This design was run with modified .lib files in place of the original ASAP7 PDK's. Gate delays, capacitances and power were changed (see the excerpt below), so these are not the results of the original ASAP7. The PDK's .lef, .gds and wire RC files are unchanged.

### config.mk
export PLATFORM = asap7
export DESIGN_NAME = nand_serial_sequencer
export DESIGN_NICKNAME = d
export VERILOG_FILES = /design/src/rtl/nand_seq_pkg.sv /design/src/rtl/nand_serial_sequencer_snand.sv /design/src/rtl/nand_serial_sequencer.sv
export SDC_FILE = /design/constraint.sdc
export NUM_CORES = 1
export LEC_CHECK = 0
export BUFFER_PORTS_ARGS = -buffer_cell BUFx2_ASAP7_75t_R
export CELL_PAD_IN_SITES_DETAIL_PLACEMENT = 0
export CELL_PAD_IN_SITES_GLOBAL_PLACEMENT = 1
export CORE_MARGIN = 0.5
export CORE_UTILIZATION = 47
export CORNER = TC
export DETAILED_ROUTE_END_ITERATION = 10
export HOLD_SLACK_MARGIN = 6.0
export PLACE_DENSITY = 0.89
export SETUP_SLACK_MARGIN = 2.0
export SLEW_MARGIN = 20
export SYNTH_ARGS = -nofsm -noshare
export SYNTH_HDL_FRONTEND = slang
export SYNTH_SLANG_ARGS = --single-unit
export TC_NLDM_LIB_FILES = /design/modified/asap7sc7p5t_AO_RVT_TT_nldm_211120.lib /design/modified/asap7sc7p5t_INVBUF_RVT_TT_nldm_220122.lib /design/modified/asap7sc7p5t_OA_RVT_TT_nldm_211120.lib /design/modified/asap7sc7p5t_SIMPLE_RVT_TT_nldm_211120.lib /design/modified/asap7sc7p5t_SEQ_RVT_TT_nldm_220123.lib
### constraint.sdc
# times in ps, capacitances in fF
create_clock -name clk -period 304 [get_ports clk]
set_input_delay 0 -clock clk [delete_from_list [all_inputs] [get_ports clk]]
set_output_delay 0 -clock clk [all_outputs]
set_load 0.5 [all_outputs]
### src/rtl/nand_seq_pkg.sv
// Shared definitions for the bit-serial NAND sequencer.
// Op encodings, controller states and per-op micro-step counts.
package nand_seq_pkg;

    localparam logic [1:0] OP_NAND = 2'd0;
    localparam logic [1:0] OP_AND  = 2'd1;
    localparam logic [1:0] OP_OR   = 2'd2;
    localparam logic [1:0] OP_XOR  = 2'd3;

    typedef enum logic [1:0] {
        IDLE = 2'd0,
        RUN  = 2'd1,
        DONE = 2'd2
    } state_t;

    function automatic logic [2:0] steps_per_op(input logic [1:0] op);
        logic [2:0] n;
        case (op)
            OP_NAND: n = 3'd1;
            OP_AND:  n = 3'd2;
            OP_OR:   n = 3'd3;
            default: n = 3'd4;
        endcase
        return n;
    endfunction

endpackage

### src/rtl/nand_serial_sequencer_snand.sv
// Single 1-bit NAND evaluator shared by every micro-step of the sequencer.
// Kept as its own cell so the controller never grows a second gate.
module nand_serial_sequencer_snand (
    input  logic x,
    input  logic y,
    output logic z
);

    assign z = ~(x & y);

endmodule

### src/rtl/nand_serial_sequencer.sv
// Bit-serial NAND/AND/OR/XOR unit: one NAND evaluation per clock, LSB first.
// Define NAND_STAT_EN to add the saturating nand_count evaluation counter.
module nand_serial_sequencer
    import nand_seq_pkg::*;
#(
    parameter int WIDTH = 16
) (
    input  logic             clk,
    input  logic             rst_n,
    input  logic             start,
    input  logic [1:0]       op,
    input  logic [WIDTH-1:0] a,
    input  logic [WIDTH-1:0] b,
    output logic             busy,
    output logic             done,
    output logic [WIDTH-1:0] result
`ifdef NAND_STAT_EN
    ,
    output logic [15:0]      nand_count
`endif
);

    localparam int IW = (WIDTH > 1) ? $clog2(WIDTH) : 1;

    state_t state;
    state_t state_next;

    logic [1:0]       op_hold;
    logic [WIDTH-1:0] a_hold;
    logic [WIDTH-1:0] b_hold;
    logic [WIDTH-1:0] shadow;
    logic [WIDTH-1:0] shadow_next;
    logic [IW-1:0]    i;
    logic [1:0]       s;
    logic             t;
    logic             u;
    logic             v;

    logic a_bit;
    logic b_bit;
    logic x;
    logic y;
    logic z;
    logic is_final;
    logic last_bit;

    assign a_bit    = a_hold[i];
    assign b_bit    = b_hold[i];
    assign is_final = ({1'b0, s} == steps_per_op(op_hold) - 3'd1);
    assign last_bit = (i == IW'(WIDTH - 1));
    assign busy     = (state == RUN);
    assign done     = (state == DONE);

    // Operand routing into the shared gate for each (op, step) pair.
    always_comb begin
        x = a_bit;
        y = b_bit;
        case (op_hold)
            OP_AND: begin
                if (s == 2'd1) begin
                    x = t;
                    y = t;
                end
            end
            OP_OR: begin
                case (s)
                    2'd0:    begin x = a_bit; y = a_bit; end
                    2'd1:    begin x = b_bit; y = b_bit; end
                    default: begin x = t;     y = u;     end
                endcase
            end
            OP_XOR: begin
                case (s)
                    2'd0:    begin x = a_bit; y = b_bit; end
                    2'd1:    begin x = a_bit; y = t;     end
                    2'd2:    begin x = b_bit; y = t;     end
                    default: begin x = u;     y = v;     end
                endcase
            end
            default: ;
        endcase
    end

    nand_serial_sequencer_snand u_snand (
        .x (x),
        .y (y),
        .z (z)
    );

    always_comb begin
        shadow_next    = shadow;
        shadow_next[i] = z;
    end

    always_comb begin
        state_next = state;
        case (state)
            IDLE, DONE: state_next = start ? RUN : IDLE;
            RUN:        if (is_final && last_bit) state_next = DONE;
            default:    state_next = IDLE;
        endcase
    end

    always_ff @(posedge clk or negedge rst_n) begin
        if (!rst_n) state <= IDLE;
        else        state <= state_next;
    end

    always_ff @(posedge clk or negedge rst_n) begin
        if (!rst_n) begin
            op_hold <= '0;
            a_hold  <= '0;
            b_hold  <= '0;
            shadow  <= '0;
            result  <= '0;
            i       <= '0;
            s       <= '0;
            t       <= 1'b0;
            u       <= 1'b0;
            v       <= 1'b0;
        end else begin
            case (state)
                IDLE, DONE: begin
                    if (start) begin
                        op_hold <= op;
                        a_hold  <= a;
                        b_hold  <= b;
                        shadow  <= '0;
                        i       <= '0;
                        s       <= '0;
                    end
                end
                RUN: begin
                    if (!is_final) begin
                        // Non-final steps fill scratch regs in order t, u, v.
                        case (s)
                            2'd0:    t <= z;
                            2'd1:    u <= z;
                            default: v <= z;
                        endcase
                        s <= s + 2'd1;
                    end else begin
                        shadow <= shadow_next;
                        s      <= '0;
                        if (last_bit) result <= shadow_next;
                        else          i      <= i + IW'(1);
                    end
                end
                default: ;
            endcase
        end
    end

`ifdef NAND_STAT_EN
    always_ff @(posedge clk or negedge rst_n) begin
        if (!rst_n)
            nand_count <= '0;
        else if (state == RUN && nand_count != 16'hFFFF)
            nand_count <= nand_count + 16'd1;
    end
`endif

endmodule

### asap7_excerpts/config.mk
# From asap7/config.mk (excerpt)
# The design's config.mk overrides what is set with ?=.
export DONT_USE_CELLS          = *x1p*_ASAP7* *xp*_ASAP7*
export DONT_USE_CELLS          += SDF* ICG*
export MIN_ROUTING_LAYER       ?= M2
export MIN_CLK_ROUTING_LAYER   ?= M4
export MAX_ROUTING_LAYER       ?= M7
### asap7_excerpts/tech.lef
# From asap7/lef/asap7_tech_1x_201209.lef (excerpt)
LAYER M2
  TYPE ROUTING ;
  DIRECTION HORIZONTAL ;
  WIDTH 0.018 ;
  PITCH 0.045 0.036 ;
END M2
LAYER M3
  TYPE ROUTING ;
  DIRECTION VERTICAL ;
  PITCH 0.036 ;
  WIDTH 0.018 ;
END M3
LAYER M4
  TYPE ROUTING ;
  DIRECTION HORIZONTAL ;
  PITCH 0.048 ;
  WIDTH 0.024 ;
END M4
LAYER M5
  TYPE ROUTING ;
  DIRECTION VERTICAL ;
  PITCH 0.048 ;
  WIDTH 0.024 ;
END M5
LAYER M6
  TYPE ROUTING ;
  DIRECTION HORIZONTAL ;
  PITCH 0.064 ;
  WIDTH 0.032 ;
END M6
LAYER M7
  TYPE ROUTING ;
  DIRECTION VERTICAL ;
  PITCH 0.064 ;
  WIDTH 0.032 ;
  TYPE ROUTING ;
  DIRECTION VERTICAL ;
END M7
# From asap7/lef/asap7sc7p5t_28_R_1x_220121a.lef (excerpt)
SITE asap7sc7p5t
  CLASS CORE ;
  SIZE 0.054 BY 0.270 ;
END asap7sc7p5t
### asap7_excerpts/setRC.tcl
# From asap7/setRC.tcl (excerpt)
# kohm/um and fF/um, for estimates until the routed wires are extracted.
set_layer_rc -layer M2 -resistance 4.62311E-02 -capacitance 1.84542E-01
set_layer_rc -layer M3 -resistance 3.63251E-02 -capacitance 1.53955E-01
set_layer_rc -layer M4 -resistance 2.03083E-02 -capacitance 1.89434E-01
set_layer_rc -layer M5 -resistance 1.93005E-02 -capacitance 1.71593E-01
set_layer_rc -layer M6 -resistance 1.18619E-02 -capacitance 1.76146E-01
set_layer_rc -layer M7 -resistance 1.25311E-02 -capacitance 1.47030E-01
set_wire_rc -signal -resistance 3.23151E-02 -capacitance 1.73323E-01
set_wire_rc -clock -resistance 5.13971E-02 -capacitance 1.44549E-01
### asap7_excerpts/modified/cells.lib
/* modified .lib: these are not the original PDK's values */
/* An excerpt, not the whole library; the values are the modified ones that the flow read. Cells:
   for some kinds of gate, the type with the most instances after synthesis of the first run. It
   also covers part of the worst setup path after synthesis of the first run. Some of that path's
   arcs have their delay table, with only the index points near the path's slews and loads. Of an
   arc's conditions, only those that set its delay on the path are kept. Further tables are
   examples, with their first few index points only. Units and nominal conditions, the same in each
   file, are given once. Everything else is left out. */
/* /design/modified/asap7sc7p5t_AO_RVT_TT_nldm_211120.lib (modified) */
library (asap7sc7p5t_AO_RVT_TT_nldm_211120) {
  delay_model : table_lookup;
  capacitive_load_unit (1,ff);
  leakage_power_unit : "1pW";
  time_unit : "1ps";
  voltage_unit : "1V";
  nom_voltage : 0.7;
  lu_table_template (delay_template_7x7_x1) {
    variable_1 : input_net_transition;
    variable_2 : total_output_net_capacitance;
  }
  power_lut_template (power_template_7x7_x1) {
    variable_1 : input_transition_time;
    variable_2 : total_output_net_capacitance;
  }
  cell (AO21x1_ASAP7_75t_R) {
    area : 0.08748;
    leakage_power () {
      value : 100.706;
    }
    pin (Y) {
      direction : output;
      function : "(A1 * A2) + (B)";
      max_capacitance : 46.08;
      internal_power () {
        related_pin : "B";
        when : "(!A1 * !A2)";
        rise_power (power_template_7x7_x1) {
          index_1 ("5, 10, 20");
          index_2 ("0.72, 1.44");
          values ( \
            "0.136447, 0.14192", \
            "0.130831, 0.135995", \
            "0.125329, 0.129681" \
          );
        }
      }
    }
    pin (A1) {
      direction : input;
      capacitance : 0.800676;
    }
    pin (A2) {
      direction : input;
      capacitance : 0.820829;
    }
    pin (B) {
      direction : input;
      capacitance : 0.821861;
    }
  }
  cell (AO32x1_ASAP7_75t_R) {
    area : 0.11664;
    pin (Y) {
      direction : output;
      function : "(A1 * A2 * A3) + (B1 * B2)";
      max_capacitance : 46.08;
      timing () {
        related_pin : "B1";
        timing_sense : positive_unate;
        timing_type : combinational;
        when : "(A1 * A2 * !A3 * B2)";
        cell_rise (delay_template_7x7_x1) {
          index_1 ("5, 10, 20");
          index_2 ("0.72, 1.44, 2.88, 5.76");
          values ( \
            "18.0238, 21.1513, 26.419, 35.8564", \
            "19.274, 22.4003, 27.6682, 37.1155", \
            "21.7193, 24.8186, 30.1, 39.5532" \
          );
        }
      }
    }
    pin (A1) {
      direction : input;
      capacitance : 0.723455;
    }
    pin (A2) {
      direction : input;
      capacitance : 0.600296;
    }
    pin (A3) {
      direction : input;
      capacitance : 0.670071;
    }
    pin (B1) {
      direction : input;
      capacitance : 0.637993;
    }
    pin (B2) {
      direction : input;
      capacitance : 0.577632;
    }
  }
}
/* /design/modified/asap7sc7p5t_INVBUF_RVT_TT_nldm_220122.lib (modified) */
library (asap7sc7p5t_INVBUF_RVT_TT_nldm_211120) {
  lu_table_template (delay_template_7x7_x1) {
    variable_1 : input_net_transition;
    variable_2 : total_output_net_capacitance;
  }
  cell (BUFx2_ASAP7_75t_R) {
    area : 0.0729;
    leakage_power () {
      value : 117.326;
    }
    pin (Y) {
      direction : output;
      function : "A";
      max_capacitance : 92.16;
    }
    pin (A) {
      direction : input;
      capacitance : 0.65182;
    }
  }
  cell (BUFx6f_ASAP7_75t_R) {
    area : 0.1458;
    pin (Y) {
      direction : output;
      function : "A";
      max_capacitance : 184.32;
      timing () {
        related_pin : "A";
        timing_sense : positive_unate;
        timing_type : combinational;
        cell_fall (delay_template_7x7_x1) {
          index_1 ("10, 20");
          index_2 ("5.76, 11.52");
          values ( \
            "17.1451, 20.3851", \
            "20.1919, 23.4322" \
          );
        }
      }
    }
    pin (A) {
      direction : input;
      capacitance : 1.4675;
    }
  }
  cell (INVx1_ASAP7_75t_R) {
    area : 0.04374;
    leakage_power () {
      value : 36.3227;
    }
    pin (Y) {
      direction : output;
      function : "!A";
      max_capacitance : 46.08;
      timing () {
        related_pin : "A";
        timing_sense : negative_unate;
        timing_type : combinational;
        cell_rise (delay_template_7x7_x1) {
          index_1 ("5, 10");
          index_2 ("0.72, 1.44, 2.88");
          values ( \
            "4.42058, 6.2984, 9.96832", \
            "5.56759, 7.43418, 11.0803" \
          );
        }
      }
    }
    pin (A) {
      direction : input;
      capacitance : 0.805906;
    }
  }
}
/* /design/modified/asap7sc7p5t_OA_RVT_TT_nldm_211120.lib (modified) */
library (asap7sc7p5t_OA_RVT_TT_nldm_211120) {
  lu_table_template (delay_template_7x7_x1) {
    variable_1 : input_net_transition;
    variable_2 : total_output_net_capacitance;
  }
  cell (OA21x2_ASAP7_75t_R) {
    area : 0.10206;
    leakage_power () {
      value : 110.25;
    }
    pin (Y) {
      direction : output;
      function : "(A1 * B) + (A2 * B)";
      max_capacitance : 92.16;
    }
    pin (A1) {
      direction : input;
      capacitance : 0.771011;
    }
    pin (A2) {
      direction : input;
      capacitance : 0.812998;
    }
    pin (B) {
      direction : input;
      capacitance : 0.795989;
    }
  }
  cell (OAI21x1_ASAP7_75t_R) {
    area : 0.11664;
    pin (Y) {
      direction : output;
      function : "(!A1 * !A2) + (!B)";
      max_capacitance : 46.08;
      timing () {
        related_pin : "A1";
        timing_sense : negative_unate;
        timing_type : combinational;
        cell_fall (delay_template_7x7_x1) {
          index_1 ("10, 20");
          index_2 ("2.88, 5.76");
          values ( \
            "13.6324, 21.0554", \
            "15.732, 23.2516" \
          );
        }
      }
    }
    pin (A1) {
      direction : input;
      capacitance : 1.54624;
    }
    pin (A2) {
      direction : input;
      capacitance : 1.32397;
    }
    pin (B) {
      direction : input;
      capacitance : 1.73846;
    }
  }
}
/* /design/modified/asap7sc7p5t_SIMPLE_RVT_TT_nldm_211120.lib (modified) */
library (asap7sc7p5t_SIMPLE_RVT_TT_nldm_211120) {
  lu_table_template (delay_template_7x7_x1) {
    variable_1 : input_net_transition;
    variable_2 : total_output_net_capacitance;
  }
  power_lut_template (power_template_7x7_x1) {
    variable_1 : input_transition_time;
    variable_2 : total_output_net_capacitance;
  }
  cell (AND3x1_ASAP7_75t_R) {
    area : 0.08748;
    leakage_power () {
      value : 110.836;
    }
    pin (Y) {
      direction : output;
      function : "(A * B * C)";
      max_capacitance : 46.08;
      timing () {
        related_pin : "A";
        timing_sense : positive_unate;
        timing_type : combinational;
        cell_rise (delay_template_7x7_x1) {
          index_1 ("5, 10, 20");
          index_2 ("0.72, 1.44, 2.88");
          values ( \
            "21.4651, 25.1719, 31.5111", \
            "22.735, 26.4881, 32.7545", \
            "25.5438, 29.189, 35.5172" \
          );
        }
      }
    }
    pin (A) {
      direction : input;
      capacitance : 0.701808;
    }
    pin (B) {
      direction : input;
      capacitance : 0.658088;
    }
    pin (C) {
      direction : input;
      capacitance : 0.657225;
    }
  }
  cell (NAND2x1_ASAP7_75t_R) {
    area : 0.08748;
    leakage_power () {
      value : 66.6019;
    }
    pin (Y) {
      direction : output;
      function : "(!A) + (!B)";
      max_capacitance : 46.08;
      timing () {
        related_pin : "A";
        timing_sense : negative_unate;
        timing_type : combinational;
        cell_rise (delay_template_7x7_x1) {
          index_1 ("5, 10");
          index_2 ("0.72, 1.44, 2.88");
          values ( \
            "7.26397, 9.33891, 13.386", \
            "8.46475, 10.6078, 14.6413" \
          );
        }
      }
      internal_power () {
        related_pin : "B";
        rise_power (power_template_7x7_x1) {
          index_1 ("5, 10, 20");
          index_2 ("0.72, 1.44, 2.88");
          values ( \
            "0.259819, 0.270155, 0.278526", \
            "0.249598, 0.257695, 0.267062", \
            "0.239486, 0.245647, 0.254981" \
          );
        }
      }
    }
    pin (A) {
      direction : input;
      capacitance : 1.36645;
    }
    pin (B) {
      direction : input;
      capacitance : 1.36666;
    }
  }
  cell (NOR2x1_ASAP7_75t_R) {
    area : 0.08748;
    leakage_power () {
      value : 70.574;
    }
    pin (Y) {
      direction : output;
      function : "(!A * !B)";
      max_capacitance : 46.08;
    }
    pin (A) {
      direction : input;
      capacitance : 1.04141;
    }
    pin (B) {
      direction : input;
      capacitance : 1.05787;
    }
  }
  cell (NOR2x2_ASAP7_75t_R) {
    area : 0.1458;
    pin (Y) {
      direction : output;
      function : "(!A * !B)";
      max_capacitance : 92.16;
      timing () {
        related_pin : "A";
        timing_sense : negative_unate;
        timing_type : combinational;
        cell_rise (delay_template_7x7_x1) {
          index_1 ("10, 20");
          index_2 ("1.44, 2.88, 5.76");
          values ( \
            "11.3692, 14.3948, 20.339", \
            "13.8417, 17.2212, 23.2102" \
          );
        }
      }
    }
    pin (A) {
      direction : input;
      capacitance : 2.00802;
    }
    pin (B) {
      direction : input;
      capacitance : 2.13286;
    }
  }
  cell (OR3x1_ASAP7_75t_R) {
    area : 0.08748;
    leakage_power () {
      value : 63.2234;
    }
    pin (Y) {
      direction : output;
      function : "(A) + (B) + (C)";
      max_capacitance : 46.08;
    }
    pin (A) {
      direction : input;
      capacitance : 0.727556;
    }
    pin (B) {
      direction : input;
      capacitance : 0.680266;
    }
    pin (C) {
      direction : input;
      capacitance : 0.680618;
    }
  }
  cell (OR4x1_ASAP7_75t_R) {
    area : 0.10206;
    pin (Y) {
      direction : output;
      function : "(A) + (B) + (C) + (D)";
      max_capacitance : 46.08;
      timing () {
        related_pin : "C";
        timing_sense : positive_unate;
        timing_type : combinational;
        cell_fall (delay_template_7x7_x1) {
          index_1 ("10, 20");
          index_2 ("0.72, 1.44");
          values ( \
            "39.2434, 43.5584", \
            "41.3863, 45.7174" \
          );
        }
      }
    }
    pin (A) {
      direction : input;
      capacitance : 0.733295;
    }
    pin (B) {
      direction : input;
      capacitance : 0.678782;
    }
    pin (C) {
      direction : input;
      capacitance : 0.673766;
    }
    pin (D) {
      direction : input;
      capacitance : 0.697695;
    }
  }
  cell (TIEHIx1_ASAP7_75t_R) {
    area : 0.04374;
    leakage_power () {
      value : 0.973285;
    }
    pin (H) {
      direction : output;
      function : "1";
    }
  }
  cell (XNOR2x2_ASAP7_75t_R) {
    area : 0.16038;
    leakage_power () {
      value : 137.191;
    }
    pin (Y) {
      direction : output;
      function : "(A * B) + (!A * !B)";
      max_capacitance : 92.16;
      timing () {
        related_pin : "A";
        timing_sense : positive_unate;
        timing_type : combinational;
        when : "B";
        cell_rise (delay_template_7x7_x1) {
          index_1 ("5, 10");
          index_2 ("1.44, 2.88");
          values ( \
            "15.194, 17.7582", \
            "15.9951, 18.559" \
          );
        }
      }
    }
    pin (A) {
      direction : input;
      capacitance : 1.40062;
    }
    pin (B) {
      direction : input;
      capacitance : 1.3541;
    }
  }
}
/* /design/modified/asap7sc7p5t_SEQ_RVT_TT_nldm_220123.lib (modified) */
library (asap7sc7p5t_SEQ_RVT_TT_nldm_220123) {
  lu_table_template (delay_template_7x7) {
    variable_1 : input_net_transition;
    variable_2 : total_output_net_capacitance;
  }
  power_lut_template (passive_power_template_7x1) {
    variable_1 : input_transition_time;
  }
  cell (DFFASRHQNx1_ASAP7_75t_R) {
    area : 0.37908;
    leakage_power () {
      value : 170.247;
    }
    pin (QN) {
      direction : output;
      function : "IQN";
      max_capacitance : 46.08;
      timing () {
        related_pin : "CLK";
        timing_sense : non_unate;
        timing_type : rising_edge;
        cell_fall (delay_template_7x7) {
          index_1 ("5, 10");
          index_2 ("1.44, 2.88, 5.76");
          values ( \
            "36.0425, 41.674, 50.0001", \
            "37.1119, 42.7461, 51.0722" \
          );
        }
      }
    }
    pin (CLK) {
      direction : input;
      capacitance : 0.50456;
      internal_power () {
        when : "(!D * !RESETN * !SETN * !QN)";
        rise_power (passive_power_template_7x1) {
          index_1 ("5, 10");
          values ( \
            "0.264344, 0.261467" \
          );
        }
      }
    }
    pin (D) {
      direction : input;
      capacitance : 0.61223;
    }
    pin (RESETN) {
      direction : input;
      capacitance : 0.806371;
    }
    pin (SETN) {
      direction : input;
      capacitance : 1.1766;
    }
    ff (IQN,IQNN) {
      clear : "!SETN";
      clocked_on : "CLK";
      next_state : "!D";
      preset : "!RESETN";
    }
  }
}
(results with the modified .lib)
**The excerpt's cells in the synthesized netlist of the first run**

Cells by type:

| library cell | number | total area (um^2) |
|---|---|---|
| DFFASRHQNx1 | 76 | 28.810 |
| INVx1 | 61 | 2.668 |
| AO21x1 | 55 | 4.811 |
| NAND2x1 | 42 | 3.674 |
| AND3x1 | 34 | 2.974 |
| NOR2x1 | 29 | 2.537 |
| BUFx2 | 20 | 1.458 |
| AO32x1 | 17 | 1.983 |
| OA21x2 | 12 | 1.225 |
| OR3x1 | 8 | 0.700 |
| OR4x1 | 5 | 0.510 |
| BUFx6f | 3 | 0.437 |
| OAI21x1 | 3 | 0.350 |
| XNOR2x2 | 2 | 0.321 |
| NOR2x2 | 1 | 0.146 |
| TIEHIx1 | 1 | 0.044 |
| other types (15) | 69 | 7.844 |
| all cells | 438 | 60.492 |

**Worst setup path after synthesis of the first run, arc by arc**

No wires, ideal clock.

- Kind: register to register
- Launch clock arrival: 0.0 ps

Arc by arc:

| library cell | pins | edge in and out | input slew (ps) | fanout | load capacitance (fF) | cell delay (ps) | arrival at the output (ps) |
|---|---|---|---|---|---|---|---|
| DFFASRHQNx1 | CLK -> QN | rise -> fall | 0.0 | 1 | 2.86 | 40.5 | 40.5 |
| BUFx12f | A -> Y | fall -> fall | 23.6 | 8 | 11.77 | 21.6 | 62.1 |
| BUFx12f | A -> Y | fall -> fall | 10.9 | 10 | 11.72 | 17.9 | 80.1 |
| NOR2x2 | A -> Y | fall -> rise | 10.6 | 1 | 0.81 | 10.2 | 90.3 |
| AO21x1 | B -> Y | rise -> rise | 13.7 | 1 | 0.64 | 12.8 | 103.1 |
| AO32x1 | B1 -> Y | rise -> rise | 8.2 | 1 | 1.55 | 22.3 | 125.5 |
| OAI21x1 | A1 -> Y | rise -> fall | 16.4 | 4 | 3.40 | 16.3 | 141.8 |
| OA211x2 | A2 -> Y | fall -> fall | 27.1 | 1 | 0.67 | 32.5 | 174.3 |
| OR4x1 | C -> Y | fall -> fall | 11.7 | 1 | 0.73 | 39.7 | 213.9 |
| AO22x2 | A1 -> Y | fall -> fall | 15.1 | 2 | 2.94 | 26.1 | 240.0 |
| BUFx6f | A -> Y | fall -> fall | 13.1 | 9 | 6.10 | 18.3 | 258.3 |
| AO32x1 | A2 -> Y | fall -> fall | 10.0 | 1 | 0.61 | 22.7 | 281.0 |

- Data arrival time: 281.0 ps
- Data required time: 298.7 ps
- Path slack: 17.7 ps

(results with the modified .lib)
==> results of run 1 <==
[registers in the layout (all words and copies together) (netlist names)]
name     count
a_hold      16
b_hold      16
result      16
shadow      15
i            4
op_hold      2
s            2
state        2
t            1
u            1
v            1
[area by class of cell]
| type | count | share of cell area [%] |
|---|---|---|
| timing repair buffer | 200 | 18.8 |
| clock inverter | 4 | 0.325 |
| clock buffer | 12 | 1.66 |
| tap | 82 | 2.96 |
| inverter | 62 | 3.41 |
| sequential | 76 | 35.7 |
| tie | 76 | 4.12 |
| multi-input combinational | 274 | 33.0 |
[layer usage]
layer	wire length, µm	global-route usage, %
M2	479	24.8
M6	0	0
M5	27	2.48
M7	0	0
M3	695	22.6
M4	112	2.41
[cell families (layout without fill, tap and decap cells)]
family | count (synthesis) | after routing
and+or+nand+nor | 147 | 147
DFF | 76 | 76
xor gates and xnor gates | 2 | 2
AOI/OAI and AO/OA | 122 | 125
other | 1 | 76
buffers and inverters | 90 | 278
[cells in the mapped netlist (all sizes together)]
cell	count
AO22	1
INV	62
OR2	4
TIEHI	1
OA221	1
AO32	17
OR3	8
AND2	21
AND3	34
AO31	1
DFFASRHQN	76
OA222	1
NAND2	42
AO221	1
XNOR2	2
OR4	5
BUF	28
NOR2	30
OA211	10
OA21	12
AOI21	18
AO21	55
AO33	1
OAI21	3
AND4	3
AOI22	1
[placed cells by master (no fill, tap or decap), types with 5 or more instances in the layout]
cell	count
INVx1	60
NAND2x1	42
NOR2x1	29
BUFx4	9
OR4x1	5
OR3x1	8
AND2x2	21
BUFx2	182
DFFASRHQNx1	76
TIEHIx1	76
AO21x1	55
AOI21x1	18
BUFx3	14
OA211x2	10
OA21x2	12
AND3x1	34
AO32x1	17
[power groups by stage]
stage | Clock (mW) | Sequential, mW | Combinational, mW
2_1_floorplan | 0 | 0.569 | 1.02
3_3_place_gp | 0 | 0.591 | 1.10
3_5_place_dp | 0 | 0.592 | 1.11
4_1_cts | 0.212 | 0.584 | 1.20
5_1_grt | 0.222 | 0.594 | 1.29
6_report | 0.211 | 0.585 | 1.25
[worst max-delay path, stage by stage (launching register included)]
cell         delay, ps
DFFASRHQNx1         50
BUFx6f              27
NOR2x2              12
AO21x1              13
AO32x1              22
OAI21x1             18
OA211x2             33
OR4x1               58
AO22x2              34
AO32x1              26
[worst paths after layout]
check / end / cells after the start
worst max-delay path: shadow[7] / 9
worst min-delay path: result[1] / 5
worst max register to register: shadow[7] / 9
worst min register to register: result[13] / 1
max in group asynchronous: b_hold[10] / 5
min in group clk: b_hold[15] / 5
[metrics by stage]
stage               total power, mW  area (µm²)  std cells  util, %  hold WS [ps]
floorplan                      1.59        63.8        513        -         -13.1
global placement               1.69        69.4        640     55.6          10.5
detailed placement             1.70        69.4        640     55.6          11.5
CTS                            1.99        80.2        782     64.2          9.45
global route                   2.11        80.7        786     64.6          9.37
finish                         2.04        80.7        786     64.6          4.69
[timing repair]
item,4_1_cts,5_1_grt
endpoints found under the setup margin,0,19
endpoints found under the hold margin,110,0
gates resized for setup,0,4
hold buffers,126,0
==> flow_metrics.env, run 1 <==
export IMPL_status="finished, final reports clean"
export IMPL_critical_path_arrival_ps=352
export IMPL_finalHoldViolations=0
export IMPL_tns_ps=0
export IMPL_ys_warn_count=1
export IMPL_r2r_setup_slack_ps=4
export IMPL_rows=41
export IMPL_initial_core_util_pct=48.4
export IMPL_hold_class="input port to async pin"
export IMPL_cts_setup_buffers=0
export IMPL_die_width_um=12.3
export IMPL_insertion_delay_ps=56
export IMPL_synth_seq_cells=76
export IMPL_fillers=637
export IMPL_cap_violations=0
export IMPL_critPathLaunchType="register"
export IMPL_setup_slack_ps=3.60
export IMPL_end_kind="register"
export IMPL_wirelength_um=1320
export IMPL_drive_gt1_share_pct=39.2
export IMPL_synth_compound_area_share_pct=21.3
export IMPL_synthSimpleGateAreaFrac_pct=21.5
export IMPL_ys_seq_area_share_pct=47.6
export IMPL_ant_nets=0
export IMPL_drc=0
export IMPL_port_buffers=54
export IMPL_cts_tree="done"
export IMPL_clockBufferDepth=2
export IMPL_grt_pass1_wl_um=2090
export IMPL_crit_start="i[1]"
export IMPL_grt_usage_pct=10.7
export IMPL_p_int_mw=1.20
export IMPL_cts_sinks=76
export IMPL_hpwl_um=806
export IMPL_detail_route_vias_per_cell=6.25
export IMPL_place_worst_setup_slack_ps=5.83
export IMPL_synthCells=438
export IMPL_h_tree_depth=3
export IMPL_yosysUniqueCellTypes=31
export IMPL_leakagePower_nw=44.8
export IMPL_worstMarginPinSlew_ps=153
export IMPL_power_frac_comb_pct=61.0
export IMPL_coreArea_um2=125
export IMPL_ctsRootBufferMaster="BUFx4"
export IMPL_min_period_ps=300
export IMPL_synth_top_area_share_pct=47.6
export IMPL_drtIter0Drc=113
export IMPL_grt_pass1_vias=4539
export IMPL_seqCellArea_um2=28.8
export IMPL_switching_power_uw=847
export IMPL_netlist_area_um2=60.5
export IMPL_diodes=0
export IMPL_dieHeight_um=12.3
export IMPL_reg2reg_from="i[1]"
export IMPL_pin_count=55
export IMPL_synth_area_leader_cell="DFFASRHQNx1"
export IMPL_synth_fa_ha_area_share_pct=0
export IMPL_seqPwrFrac_pct=28.6
export IMPL_synth_comb_area_leader="simple AND/OR/NAND/NOR gates"
export IMPL_synth_xor_area_share_pct=0.530
export IMPL_slew_headroom_pct=52.3
export IMPL_critPathRequiredTime_ps=356
export IMPL_cts_buffers=9
export IMPL_fmax_ghz=3.33
export IMPL_rsz0062_at_grt="true"
export IMPL_vias=4915
export IMPL_drv_slew=0
export IMPL_p_sw_share_pct=41.5
export IMPL_p_clk_share_pct=10.3
export IMPL_yosys_top_cells_area="DFFASRHQNx1 (48%), AO21x1 (8.0%), NAND2x1 (6.1%), AND3x1 (4.9%), INVx1 (4.4%)"
export IMPL_fin_worst_skew_ps=4.30
export IMPL_power_density_nw_per_um2=25300
export IMPL_ir_drop_mv=11.6
export IMPL_syn_to_final_growth_pct=33.5
export IMPL_multiInputGateArea_um2=26.7
export IMPL_period_share_pct=98.8
export IMPL_wl_per_cell_um=1.67
export IMPL_grt_overflow=0
export IMPL_fin_nets=736
export IMPL_criticalPathCategory="register to register"
export IMPL_place_congestion=0.541
export IMPL_crit_fanout=8
export IMPL_avgSynthCellArea_um2=0.138
export IMPL_first_pass_iters=2
export IMPL_path_clk_slew_ps=21
export IMPL_setup_viol=0
export IMPL_dieArea_um2=152
export IMPL_grt_start_max_net_pins=68
(Power assumes the default switching activity.)
==> run 2, diff against run 1 <==
--- a/config.mk
+++ b/config.mk
@@ -14,7 +14,7 @@
 export DETAILED_ROUTE_END_ITERATION = 10
 export HOLD_SLACK_MARGIN = 6.0
 export PLACE_DENSITY = 0.89
-export SETUP_SLACK_MARGIN = 2.0
+export SETUP_SLACK_MARGIN = 15.0
 export SLEW_MARGIN = 20
 export SYNTH_ARGS = -nofsm -noshare
 export SYNTH_HDL_FRONTEND = slang
(results with the modified .lib)
==> run 2 against run 1 <==
  * Final cell count grew 0.13%
  * Largest cell class unchanged
  * Global-route usage grew 0.36 points
  * Hold slack gained 0.22 ps
  * Critical endpoint unchanged
  * Register-to-register slack is essentially flat
  * Count of clock-buffer cells in the layout is the same
==> flow_metrics.env, run 2 (synthesized netlist as in run 1, its figures left out) <==
export IMPL_cts_tree="done"
export IMPL_syn_to_final_growth_pct=33.6
export IMPL_critPathRequiredTime_ps=356
export IMPL_crit_buf_inv=1
export IMPL_power_density_nw_per_um2=25300
export IMPL_drive_gt1_share_pct=39.1
export IMPL_ctsRootBufferMaster="BUFx4"
export IMPL_ant_nets=0
export IMPL_rows=41
export IMPL_rsz0062_at_grt="true"
export IMPL_grt_start_max_net_pins=68
export IMPL_routed_wl_m3_um=694
export IMPL_hold_class="input port to async pin"
export IMPL_slowest_delay_ps=56
export IMPL_place_worst_setup_slack_ps=5.83
export IMPL_hpwl_um=806
export IMPL_initial_core_util_pct=48.4
export IMPL_h_tree_depth=3
export IMPL_finalHoldViolations=0
export IMPL_ir_drop_mv=11.6
export IMPL_port_buffers=54
export IMPL_hold_ws_ps=4.91
export IMPL_clockBufferDepth=2
export IMPL_pin_count=55
export IMPL_insertion_delay_ps=56
export IMPL_critical_path_arrival_ps=351
export IMPL_path_cells="BUFx6f -> NOR2x2 -> AO21x1 -> AO32x1 -> OAI21x1 -> OA211x2 -> OR4x1 -> AO22x2 -> AO32x1"
export IMPL_criticalPathCategory="register to register"
export IMPL_crit_fanout=8
export IMPL_grt_pass1_wl_um=2160
export IMPL_design_area_um2=80.8
export IMPL_wirelength_um=1310
export IMPL_post_dp_cell_area_um2=69.4
export IMPL_cap_violations=0
export IMPL_fmax_ghz=3.34
export IMPL_slew_headroom_pct=54.9
export IMPL_setup_viol=0
export IMPL_grt_pass1_vias=4593
export IMPL_reg_top3="a_hold x16, b_hold x16, result x16"
export IMPL_min_period_ps=299
export IMPL_cpMostUsedCell="AO32x1"
export IMPL_fin_worst_skew_ps=4.63
export IMPL_cpLargestDelayFamily="compound AO/OA/AOI/OAI gates"
export IMPL_diodes=0
export IMPL_fillers=635
export IMPL_slowest_stage="OR4x1"
export IMPL_first_pass_iters=4
export IMPL_drc=0
export IMPL_die_width_um=12.3
export IMPL_cts_buffers=9
export IMPL_worstMarginPinSlew_ps=144
export IMPL_wl_m4_um=121
export IMPL_setup_slack_ps=4.92
export IMPL_dieArea_um2=152
export IMPL_vias=4924
export IMPL_path_clk_slew_ps=21
export IMPL_detail_route_vias_per_cell=6.26
export IMPL_coreArea_um2=125
export IMPL_period_share_pct=98.4
export IMPL_layout_commonest_cell="BUFx2"
export IMPL_end_kind="register"
export IMPL_routedLengthm2_um=464
export IMPL_drtIter0Drc=109
export IMPL_dieHeight_um=12.3
export IMPL_dr_max_layer_used="M5"
export IMPL_leakagePower_nw=44.9
export IMPL_grt_overflow=0
export IMPL_tns_ps=0
export IMPL_cts_sinks=76
export IMPL_status="finished, final reports clean"
export IMPL_drv_slew=0
export IMPL_critPathLaunchType="register"
export IMPL_grt_usage_pct=11.1
export IMPL_fin_nets=737
export IMPL_wl_per_cell_um=1.66
export IMPL_place_congestion=0.541
export IMPL_layout_common_cells="BUFx2 (181), DFFASRHQNx1 (76), TIEHIx1 (76)"
run 2: timing repair:
| action | in CTS | in global routing |
|---|---|---|
| hold buffers | 126 | 0 |
| setup buffers | 1 | 0 |
| cloned | 4 | 0 |
| pin swaps | 6 | 4 |
| resized for setup | 3 | 1 |
| setup endpoints to repair | 19 | 19 |
| hold endpoints to repair | 110 | 0 |
run 2: path summary, 6_finish.rpt:
path,startpoint,to,slack [ps],cells past startpoint
worst max-delay path,i[1],shadow[7],5,9
worst min-delay path,rst_n,result[1],5,5
worst max register to register,i[1],shadow[7],5,9
worst min register to register,result[13],result[13],38,1
max in group asynchronous,rst_n,b_hold[10],245,5
min in group clk,b[15],b_hold[15],11,5
run 2: layer usage:
metal,track usage [%],up-vias
M1,-,1920
M7,0,-
M4,2.30,39
M2,25.6,2647
M5,2.40,0
M6,0,0
M3,23.7,318
run 2: area by class of cell:
| cell class | count | area, µm² | share of cell area (%) |
|---|---|---|---|
| flip-flops and latches | 76 | 28.8 | 35.6 |
| multi-input cells | 274 | 26.7 | 33.0 |
| repair buffers | 201 | 15.3 | 18.9 |
| tie cells | 76 | 3.32 | 4.11 |
| inverters | 62 | 2.74 | 3.39 |
| well taps | 82 | 2.39 | 2.96 |
| clock buffers | 12 | 1.34 | 1.66 |
| clock inverters | 4 | 0.262 | 0.325 |
run 2: per-stage QoR:
step | power [mW] | std cells | utilization (%)
2_1_floorplan | 1.59 | 513 | -
3_3_place_gp | 1.69 | 640 | 55.6
3_5_place_dp | 1.70 | 640 | 55.6
4_1_cts | 2.03 | 787 | 64.7
5_1_grt | 2.11 | 787 | 64.7
6_report | 2.05 | 787 | 64.7
run 2: where the power goes:
| group | internal, mW | leakage (nW) | switching, mW | total (mW) |
|---|---|---|---|---|
| Sequential | 0.458 | 7.26 | 0.127 | 0.585 |
| Clock | 0.101 | 1.57 | 0.111 | 0.211 |
| Combinational | 0.641 | 36.1 | 0.609 | 1.25 |
| Total | 1.20 | 44.9 | 0.847 | 2.05 |
run 2: tightest hold or removal path: stages:
cell,delay (ps)
BUFx2,11
BUFx2,13
BUFx2,13
BUFx2,16
BUFx10,26
==> run 3, diff against run 2 <==
--- a/config.mk
+++ b/config.mk
@@ -9,11 +9,11 @@
 export CELL_PAD_IN_SITES_DETAIL_PLACEMENT = 0
 export CELL_PAD_IN_SITES_GLOBAL_PLACEMENT = 1
 export CORE_MARGIN = 0.5
-export CORE_UTILIZATION = 47
+export CORE_UTILIZATION = 25
 export CORNER = TC
 export DETAILED_ROUTE_END_ITERATION = 10
 export HOLD_SLACK_MARGIN = 6.0
-export PLACE_DENSITY = 0.89
+export PLACE_DENSITY = 0.58
 export SETUP_SLACK_MARGIN = 15.0
 export SLEW_MARGIN = 20
 export SYNTH_ARGS = -nofsm -noshare
(results with the modified .lib)
==> run 3 against run 2 <==
  * Routed wire length increased by 4.1%
  * Sequential power about the same
  * Critical path type unchanged
  * Register-to-register slack got worse by 2 ps
  * Maximum frequency decreased by 0.69%
  * Flip-flop and latch count unchanged
  * Clock power decreased by 2%
  * Power decreased by 0.74%
  * Hold slack improved by 2.5 ps
  * Clock skew decreased by 0.23 ps
  * Setup slack got worse by 2.1 ps
  * Die area increased by 80%
==> flow_metrics.env, run 3 (synthesized netlist as in run 1, its figures left out) <==
export IMPL_status="finished, final reports clean"
export IMPL_setup_viol=0
export IMPL_ctsRootBufferMaster="BUFx4"
export IMPL_diodes=0
export IMPL_grt_overflow=0
export IMPL_critical_path_arrival_ps=354
export IMPL_p_clk_share_pct=10.1
export IMPL_hold_class="input port to async pin"
export IMPL_clockBufferDepth=2
export IMPL_finalHoldViolations=0
export IMPL_coreArea_um2=239
export IMPL_drc=0
export IMPL_end_kind="register"
export IMPL_die_width_um=16.6
export IMPL_drv_slew=0
export IMPL_cts_tree="done"
export IMPL_syn_to_final_growth_pct=34.8
export IMPL_critPathRequiredTime_ps=357
export IMPL_wirelength_um=1360
export IMPL_layout_commonest_cell="BUFx2"
export IMPL_slowest_delay_ps=52
export IMPL_cap_violations=0
export IMPL_design_area_um2=81.5
export IMPL_rr_endpoint="shadow[12]"
export IMPL_setup_slack_ps=2.85
export IMPL_leakagePower_nw=44.6
export IMPL_p_int_mw=1.18
export IMPL_initial_core_util_pct=25.4
export IMPL_ant_nets=0
export IMPL_insertion_delay_ps=58
export IMPL_first_pass_iters=4
export IMPL_dieHeight_um=16.6
export IMPL_pin_count=55
export IMPL_r2r_setup_slack_ps=3
export IMPL_cts_sinks=76
export IMPL_path_clk_slew_ps=24
export IMPL_power_frac_comb_pct=61.1
export IMPL_post_dp_cell_area_um2=70.3
export IMPL_dieArea_um2=274
export IMPL_worstMarginPinSlew_ps=166
export IMPL_criticalPathCategory="register to register"
export IMPL_reg_top3="a_hold x16, b_hold x16, result x16"
export IMPL_slew_headroom_pct=48.0
export IMPL_grt_start_max_net_pins=43
export IMPL_critPathLaunchType="register"
export IMPL_crit_fanout=11
export IMPL_rsz0062_at_grt="true"
export IMPL_switching_power_uw=848
export IMPL_place_worst_setup_slack_ps=4.95
export IMPL_grt_usage_pct=6.27
export IMPL_crit_buf_inv=1
export IMPL_port_buffers=54
export IMPL_detail_route_vias_per_cell=5.84
export IMPL_cpLargestDelayFamily="compound AO/OA/AOI/OAI gates"
export IMPL_grt_pass1_vias=4763
export IMPL_place_congestion=0.555
export IMPL_grt_pass1_wl_um=2230
export IMPL_power_density_nw_per_um2=24900
export IMPL_tns_ps=0
export IMPL_h_tree_depth=3
export IMPL_period_share_pct=99.1
export IMPL_total_power_mw=2.03
export IMPL_ir_drop_mv=7.07
export IMPL_fin_worst_skew_ps=4.40
export IMPL_hold_ws_ps=7.44
export IMPL_seqPwrFrac_pct=28.7
export IMPL_min_period_ps=301
export IMPL_fin_nets=736
export IMPL_p_sw_share_pct=41.7
export IMPL_reg2reg_from="i[1]"
export IMPL_cts_buffers=9
export IMPL_layout_common_cells="BUFx2 (179), DFFASRHQNx1 (76), TIEHIx1 (76)"
export IMPL_rows=57
export IMPL_wl_per_cell_um=1.66
export IMPL_fmax_ghz=3.32
export IMPL_r2r_cells=9
export IMPL_hpwl_um=935
export IMPL_drtIter0Drc=93
export IMPL_vias=4777
export IMPL_slowest_stage="OR4x1"
export IMPL_drive_gt1_share_pct=39.2
export IMPL_cpMostUsedCell="AO32x1"
export IMPL_path_cells="BUFx10 -> NOR2x2 -> AO21x1 -> AO32x1 -> OAI21x1 -> OA211x2 -> OR4x1 -> AO22x2 -> AO32x1"
run 3: worst max path at each step:
stage / start / to / slack [ps] / depth (start not counted)
global route: i[1] / shadow[12] / -2 / 9
global placement: i[1] / result[15] / 6 / 9
floorplan: i[1] / shadow[10] / 18 / 11
CTS: i[1] / shadow[12] / 5 / 9
detailed placement: i[1] / result[15] / 5 / 9
finish: i[1] / shadow[12] / 3 / 9
run 3: power by group through the flow:
stage,Sequential [mW],Clock [mW],Combinational [mW]
floorplan,0.569,0,1.02
global placement,0.592,0,1.12
detailed placement,0.593,0,1.13
CTS,0.586,0.210,1.24
global route,0.594,0.220,1.29
finish,0.584,0.206,1.24
run 3: area by class of cell:
class                   instances  area (µm²)
fillers                      1220         157
tie cells                      76        3.32
inverters                      62        2.76
flip-flops and latches         76        28.8
multi-input cells             273        26.5
repair buffers                201        15.3
well taps                     114        3.32
clock inverters                 6       0.423
clock buffers                  10        1.09
run 3: worst reg2reg max path, stage delays in order (launching register included):
cell and delay (ps):
DFFASRHQNx1 48, BUFx10 29, NOR2x2 14, AO21x1 13, AO32x1 24, OAI21x1 18
OA211x2 34, OR4x1 52, AO22x2 38, AO32x1 27
run 3: stage by stage:
stage,utilization [%],std cells
2_1_floorplan,-,513
3_5_place_dp,29.5,673
4_1_cts,34.1,817
6_report,34.2,818
5_1_grt,34.2,818
3_3_place_gp,29.5,673
run 3: timing repair:
| action | in CTS | in global routing |
|---|---|---|
| endpoints found under the setup margin | 19 | 19 |
| gates cloned | 3 | 0 |
| setup buffers | 0 | 1 |
| hold buffers | 125 | 0 |
| resized for setup | 3 | 1 |
| pin swaps | 3 | 1 |
| endpoints found under the hold margin | 67 | 0 |
run 3: per-layer routing:
layer	wire (µm)	track usage [%]	vias to the layer above
M2	549	13.6	2677
M4	73	1.99	30
M3	711	13.4	155
M7	0	0	-
M5	23	1.41	0
M6	0	0	0
M1	-	-	1915
